**src/rtl/hw_stack_pkg.sv**
```systemverilog
// Shared definitions for the hardware LIFO: default geometry and the decoded stack operation.
package hw_stack_pkg;

    localparam int unsigned STACK_DATA_W = 8;
    localparam int unsigned STACK_DEPTH  = 16;

    typedef enum logic [1:0] {
        NONE    = 2'b00,
        PUSH    = 2'b01,
        POP     = 2'b10,
        REPLACE = 2'b11
    } stack_op_e;

    function automatic stack_op_e decode_op(input logic push_en, input logic pop_en);
        return stack_op_e'({pop_en, push_en});
    endfunction

endpackage

```
**src/rtl/hw_stack_mem.sv**
```systemverilog
// DEPTH x DATA_W register array: one synchronous write port, one combinational read port,
// plus a second read port when HW_STACK_PEEK_EN is defined. Contents are not reset.
module hw_stack_mem #(
    parameter int unsigned DATA_W = 8,
    parameter int unsigned DEPTH  = 16,
    parameter int unsigned ADDR_W = $clog2(DEPTH)
) (
    input  logic              clk_i,
    input  logic              we_i,
    input  logic [ADDR_W-1:0] waddr_i,
    input  logic [DATA_W-1:0] wdata_i,
    input  logic [ADDR_W-1:0] raddr_i,
    output logic [DATA_W-1:0] rdata_o
`ifdef HW_STACK_PEEK_EN
    ,
    input  logic [ADDR_W-1:0] raddr2_i,
    output logic [DATA_W-1:0] rdata2_o
`endif
);

    logic [DATA_W-1:0] mem_q [DEPTH];

    always_ff @(posedge clk_i) begin
        if (we_i) begin
            mem_q[waddr_i] <= wdata_i;
        end
    end

    assign rdata_o = mem_q[raddr_i];

`ifdef HW_STACK_PEEK_EN
    assign rdata2_o = mem_q[raddr2_i];
`endif

endmodule

```
**src/rtl/hw_stack.sv**
```systemverilog
// Parametrised LIFO with zero-latency top-of-stack, replace-top on push+pop and sticky error flags.
// Optional stack-relative peek port enabled by defining HW_STACK_PEEK_EN.
module hw_stack
    import hw_stack_pkg::*;
#(
    parameter int unsigned DATA_W = STACK_DATA_W,
    parameter int unsigned DEPTH  = STACK_DEPTH,
    parameter int unsigned CNT_W  = $clog2(DEPTH + 1)
) (
    input  logic              clk,
    input  logic              rst,
    input  logic              push_enable,
    input  logic [DATA_W-1:0] push_data,
    input  logic              pop_enable,
    output logic [DATA_W-1:0] pop_data,
    output logic [CNT_W-1:0]  count,
    output logic              empty,
    output logic              full,
    output logic              overflow,
    output logic              underflow,
    input  logic              err_clear
`ifdef HW_STACK_PEEK_EN
    ,
    input  logic [CNT_W-1:0]  peek_idx,
    output logic [DATA_W-1:0] peek_data
`endif
);

    localparam int unsigned       ADDR_W  = $clog2(DEPTH);
    localparam logic [CNT_W-1:0]  DEPTH_C = CNT_W'(DEPTH);

    logic [CNT_W-1:0]  count_q, count_d;
    logic              ovf_q, ovf_d;
    logic              unf_q, unf_d;
    stack_op_e         op;
    logic              is_empty, is_full;
    logic [CNT_W-1:0]  top_idx;
    logic [ADDR_W-1:0] top_addr;
    logic              wr_en;
    logic [ADDR_W-1:0] wr_addr;
    logic [DATA_W-1:0] top_data;

    assign op       = decode_op(push_enable, pop_enable);
    assign is_empty = (count_q == '0);
    assign is_full  = (count_q == DEPTH_C);
    assign top_idx  = count_q - CNT_W'(1);
    assign top_addr = ADDR_W'(top_idx);

    always_comb begin
        count_d = count_q;
        ovf_d   = ovf_q & ~err_clear;
        unf_d   = unf_q & ~err_clear;
        wr_en   = 1'b0;
        wr_addr = ADDR_W'(count_q);
        unique case (op)
            PUSH: begin
                if (is_full) begin
                    ovf_d = 1'b1;
                end else begin
                    wr_en   = 1'b1;
                    count_d = count_q + CNT_W'(1);
                end
            end
            POP: begin
                if (is_empty) begin
                    unf_d = 1'b1;
                end else begin
                    count_d = top_idx;
                end
            end
            REPLACE: begin
                // On an empty stack this degenerates to a plain push into slot 0.
                wr_en = 1'b1;
                if (is_empty) begin
                    count_d = CNT_W'(1);
                end else begin
                    wr_addr = top_addr;
                end
            end
            default: ;
        endcase
    end

    always_ff @(posedge clk or negedge rst) begin
        if (!rst) begin
            count_q <= '0;
            ovf_q   <= 1'b0;
            unf_q   <= 1'b0;
        end else begin
            count_q <= count_d;
            ovf_q   <= ovf_d;
            unf_q   <= unf_d;
        end
    end

`ifdef HW_STACK_PEEK_EN
    logic [ADDR_W-1:0] peek_addr;
    logic [DATA_W-1:0] peek_raw;
    assign peek_addr = ADDR_W'(top_idx - peek_idx);
`endif

    // Storage writes are suppressed while reset is held so a discarded push leaves no trace.
    hw_stack_mem #(
        .DATA_W (DATA_W),
        .DEPTH  (DEPTH),
        .ADDR_W (ADDR_W)
    ) u_mem (
        .clk_i    (clk),
        .we_i     (wr_en & rst),
        .waddr_i  (wr_addr),
        .wdata_i  (push_data),
        .raddr_i  (top_addr),
        .rdata_o  (top_data)
`ifdef HW_STACK_PEEK_EN
        ,
        .raddr2_i (peek_addr),
        .rdata2_o (peek_raw)
`endif
    );

`ifdef HW_STACK_PEEK_EN
    assign peek_data = (peek_idx < count_q) ? peek_raw : '0;
`endif

    assign pop_data  = is_empty ? '0 : top_data;
    assign count     = count_q;
    assign empty     = is_empty;
    assign full      = is_full;
    assign overflow  = ovf_q;
    assign underflow = unf_q;

endmodule

```
**config.mk**
```make
export PLATFORM = ihp-sg13g2
export DESIGN_NAME = hw_stack
export DESIGN_NICKNAME = d
export VERILOG_FILES = /design/src/rtl/hw_stack_pkg.sv /design/src/rtl/hw_stack_mem.sv /design/src/rtl/hw_stack.sv
export SDC_FILE = /design/constraint.sdc
export NUM_CORES = 1
export LEC_CHECK = 0
export BUFFER_PORTS_ARGS = -buffer_cell sg13g2_buf_2
export CORE_AREA = 20 20 150 179
export DETAILED_ROUTE_END_ITERATION = 7
export DIE_AREA = 0 0 170 199
export GPL_ROUTABILITY_DRIVEN = 0
export PLACE_DENSITY = 0.93
export SYNTH_ARGS = -nofsm -noshare
export SYNTH_HDL_FRONTEND = slang
export SYNTH_HIERARCHICAL = 1
export SYNTH_SLANG_ARGS = --single-unit
```
**constraint.sdc**
```tcl
create_clock -name clk -period 1.9 [get_ports clk]
set_input_delay 0.19 -clock clk [delete_from_list [all_inputs] [get_ports clk]]
set_output_delay 0.19 -clock clk [all_outputs]
set_load 0.02 [all_outputs]
```
# After elaboration in Yosys (flattened, before gate mapping)
# Memories as Yosys holds them, arrays and structs flattened.
# Index checks and enable logic that the tools add are counted.
# Widths: inputs -> output; s select.
# totals
regBits,7
ramBits,128
in_bits,13
output_inout_bits,17
elab_cells,35
mem_count,1
# memory_table
memory,words,word_bits,read_ports,rd_ports_with_merged_regs,write_ports,line_no,rtl
u_mem.mem_q,16,8,1,0,1,hw_stack_mem.sv:21,logic [DATA_W-1:0] mem_q [DEPTH];
# op_classes
addsub,2
n_eq_ne,7
muxes,15
bitwise_logic,4
n_reduce_logical,3
# ops
cell,count
$mux 5,3
$pmux 5 s3,1
$mux 4,2
$mux 8,1
$mux 1,7
$ne 2x2->1 const B,3
$add 5x1->5 const B,1
$eq 5x5->1 const B,1
$logic_not 5->1,1
$sub 5x1->5 const B,1
$eq 2x2->1 const B,2
$reduce_and 4->1,1
$and 1x1->1,3
$reduce_bool 3->1,1
$eq 2x1->1 const B,1
$pmux 1 s2,1
$not 1->1,1

# Logic depth before layout (Yosys ltp)
# depth
ltp_word,6
ltp_mapped,9

# By module
# The synthesis kept the hierarchy.
# by_module_without_submodules
mod,n_inst,cells_per_inst,area_each_um2,seq_area_each_um2
hw_stack_mem,1,386,10922.1,6270.6
hw_stack,1,100,1215.4,342.9

# Worst setup path before layout
# OpenSTA, ideal clock, no wires.
# synth_timing
kind,reg2reg
start,"reg count_q[1], in the netlist count[1]"
end,mem u_mem.mem_q[10][0]
setup_time_ns,0.123
arrival_time_ns,1.478
t_required_ns,1.777
slack_ns,0.299
path_stages_with_launch,10
n_path_buf,3
synth_period_minus_slack_ns,1.601
path_cell_list,dfrbpq_1 nor4_2 nand2b_2 buf_2 a21o_1 buf_8 nand3b_1 nor2_1 buf_8 mux2_2
# synth_via
word_cells_on_any_way,10
cone_classes,add/sub (1); eq/ne (1); mux (6); bitwise (1); reduce/logical (1)
# synth_lines
element,line_no,rtl
"start, declared",hw_stack.sv:32,"logic [CNT_W-1:0] count_q, count_d;"
"start signal, assigned",hw_stack.sv:90,count_q <= count_d;
$logic_not 5->1,hw_stack.sv:44,assign is_empty = (count_q == '0);
$mux 4,hw_stack.sv:74,if (is_empty) begin
$mux 4,hw_stack.sv:55,unique case (op)
via wr_addr[0],hw_stack.sv:40,logic [ADDR_W-1:0] wr_addr;
"end, declared",hw_stack_mem.sv:21,
# The timed path passes the listed nets, and every way through them passes these cells.

# Final worst setup path
# layout_timing
start,"reg count_q[0], in the netlist count[0]"
end,out pop_data[7]
# layout_via
elab_chain_len,3
word_cells_on_any_way,4
cone_classes,add/sub (1); mux (1); reduce/logical (1); memory (1)
# layout_rtl
element,line_no,rtl
$sub 5x1->5,hw_stack.sv:46,assign top_idx = count_q - CNT_W'(1);
via top_idx[2],hw_stack.sv:37,logic [CNT_W-1:0] top_idx;
$mem_v2 16x8,-,
via top_data[7],hw_stack.sv:41,logic [DATA_W-1:0] top_data;
$mux 8,hw_stack.sv:125,assign pop_data = is_empty ? '0 : top_data;
"end, declared",hw_stack.sv:15,"output logic [DATA_W-1:0] pop_data,"
# The timed path passes the listed nets, and every way through them passes these cells.

==> impl_metrics.json <==
{
  "status": "finished, violations left",
  "violations": "max-fanout violations, negative setup slack",
  "clkTransAtPathRegs_ns": 0.03,
  "ios": 30,
  "postSynthAreaPerCell_sq_um": 25.0,
  "ir_drop_mv": 10.7,
  "drt_iter0_drc": 571,
  "tns_ns": -0.871,
  "wl_metal4_um": 3840,
  "numPortBuffers": 29,
  "yosysTopAreaCellShare": 0.545,
  "dp_hpwl_um": 15200,
  "num_rows": 41,
  "period_share": 1.07,
  "grt_first_pass_wirelength_um": 40700,
  "synth_most_common_cell": "dfrbpq_1",
  "synth_area_leaders": "dfrbpq_1, mux2_1, mux4_1",
  "chipHeight_um": 199,
  "rsz0062_at_grt": "true",
  "setup_viol": 35,
  "worstMarginPinSlew_ns": 0.237,
  "max_freq_mhz": 492,
  "cts_root_buf": "buf_8",
  "cts_tree": "done",
  "via_count": 5288,
  "ant_nets": 0,
  "start_kind": "flip-flop",
  "synth_commonest_cells": "dfrbpq_1, mux2_1, mux4_1",
  "synth_cell_types": 32,
  "synth-main-ff-cell": "dfrbpq_1",
  "fin_cells": 728,
  "cp_max_fo": 5,
  "cp.required_ns": 1.71,
  "wl_per_cell_um": 39.8,
  "cts-buffers-inserted": 49,
  "power.density_nw_per_um2": 940,
  "leakagePower_nw": 460,
  "drc": 0,
  "gr-total-overflow": 0,
  "dp.cells": 651,
  "setup_ws_ns": -0.132,
  "wl_metal3_um": 9940,
  "final_core_util": 0.759,
  "wl_metal2_um": 15100,
  "clock_latency_ns": 0.38,
  "drive_gt1_frac": 0.198,
  "synth-warning-count": 4,
  "area_growth_pct": 25.6,
  "worst-r2r-cell-count": 10,
  "r2r_slack_ns": -0.04,
  "fin_nets": 736,
  "viasPerCell": 7.26,
  "total_power_w": 0.0143,
  "grt_antenna_before_repair": 0,
  "crit_type": "reg2out",
  "grt_pass1_vias": 5166,
  "finalClockSkew_ns": 0.0122,
  "fin_crit_ns": 2.03,
  "cts_buffer_depth": 3,
  "crit_path_end": "pop_data[7]",
  "r2r_start": "count[3]$_DFFE_PN0P_",
  "drt-total-wl_um": 29000,
  "grtUsageTotal": 0.112,
  "startpoint": "count[0]$_DFFE_PN0P_",
  "end_kind": "output port",
  "start_util": 0.604,
  "hold_class": "in2reg",
  "maxSlewHeadroom": 0.906,
  "hold_slack_ns": 0.0330,
  "ys_ff_latch": 135,
  "cts.sinks": 135,
  "dr.pass1.iters": 5,
  "drv_slew": 0,
  "syn_inst": 486,
  "htreeDepth": 5,
  "netlist_area_sq_um": 12100,
  "tap_cells": 0,
  "post-synth-top-area-cell": "dfrbpq_1",
  "ys_seq_area_frac": 0.545,
  "antenna_cells": 0,
  "cp.arrival_ns": 1.84,
  "dieArea_sq_um": 33800,
  "grt_max_degree": 17,
  "die_w_um": 170,
  "hold_viol": 0,
  "fanout_violations": 1,
  "r2r_end": "u_mem/mem_q[5][3]$_DFFE_PP_",
  "coreArea_sq_um": 20100,
  "maxCapViolCount": 0,
  "highest_layer": "Metal5"
}
-- power by group --
group	switching, W	internal, W
combinational	0.00191	0.00268
sequential	0.000569	0.00554
clock	0.00113	0.00251
-- per-layer routing --
layer | GRT usage | vias up
Metal3 | 0.133 | 444
Metal1 | - | 2255
Metal2 | 0.320 | 2587
Metal4 | 0.0208 | 2
Metal5 | 0 | -
-- metrics by stage --
stage	area, sq um	setup slack, ns
floorplan	13100	0.299
global placement	13200	0.212
detailed placement	13200	0.104
CTS	15000	-0.00167
global route	15200	-0.173
finish	15200	-0.132
-- placed cells by master (no fill, tap or decap), drive strengths merged, types with 11 or more instances in the layout --
cell type / count
a22oi: 22
tiehi: 128
buf: 162
dfrbpq: 135
mux2: 130
inv: 14
nor2: 15
nand2: 19
o21ai: 11
nor3: 12
mux4: 32
-- critical path, cell delays in order (launching register included) --
cell	delay, ns
dfrbpq_2	0.21
nor2_2	0.09
xnor2_1	0.15
buf_2	0.13
buf_8	0.09
buf_8	0.08
mux4_1	0.27
a22oi_1	0.18
nand2_2	0.09
and2_1	0.10
buf_8	0.08
-- how the worst min path moves through the flow --
stage	from	endpoint	slack (ns)	cells past startpoint
3_3_place_gp	overflow$_DFF_PN0_	overflow$_DFF_PN0_	0.28	2
6_report	err_clear	overflow$_DFF_PN0_	0.03	3
2_1_floorplan	rst	count[0]$_DFFE_PN0P_	0.29	0
5_1_grt	err_clear	underflow$_DFF_PN0_	-0.001	3
3_5_place_dp	overflow$_DFF_PN0_	overflow$_DFF_PN0_	0.29	2
4_1_cts	err_clear	underflow$_DFF_PN0_	0.008	3
-- kinds of logic (layout without fill, tap and decap cells) --
group	after synthesis	after routing	share of synthesized area
simple gates	84	84	0.0625
xor+xnor	3	3	0.00359
flops	135	135	0.545
buf+inv	61	176	0.0583
mux	162	162	0.296
other cells	1	128	0.000598
compound gates	40	40	0.0342
-- area by class of cell --
type / instances / area (sq um)
Inverter: 7 / 47.2
Timing Repair Buffer: 113 / 1250
Clock inverter: 7 / 38.1
Clock buffer: 49 / 1500
Tie cell: 128 / 929
Multi-Input combinational cell: 289 / 4850
Sequential cell: 135 / 6620
Fill cell: 626 / 4840
-- flip-flops by register name, indices dropped and copies added, names as in the netlist --
name / flops
underflow: 1
u_mem/mem_q: 128
overflow: 1
count: 5
-- timing repair --
item                       CTS  global route
hold buffers                 0             0
pin swaps                    6             9
setup endpoints to repair   16           106
cloned                       0             0
setup buffers               10            13
gates resized for setup     37            16
No activity file was read; power rests on OpenSTA's default activity.
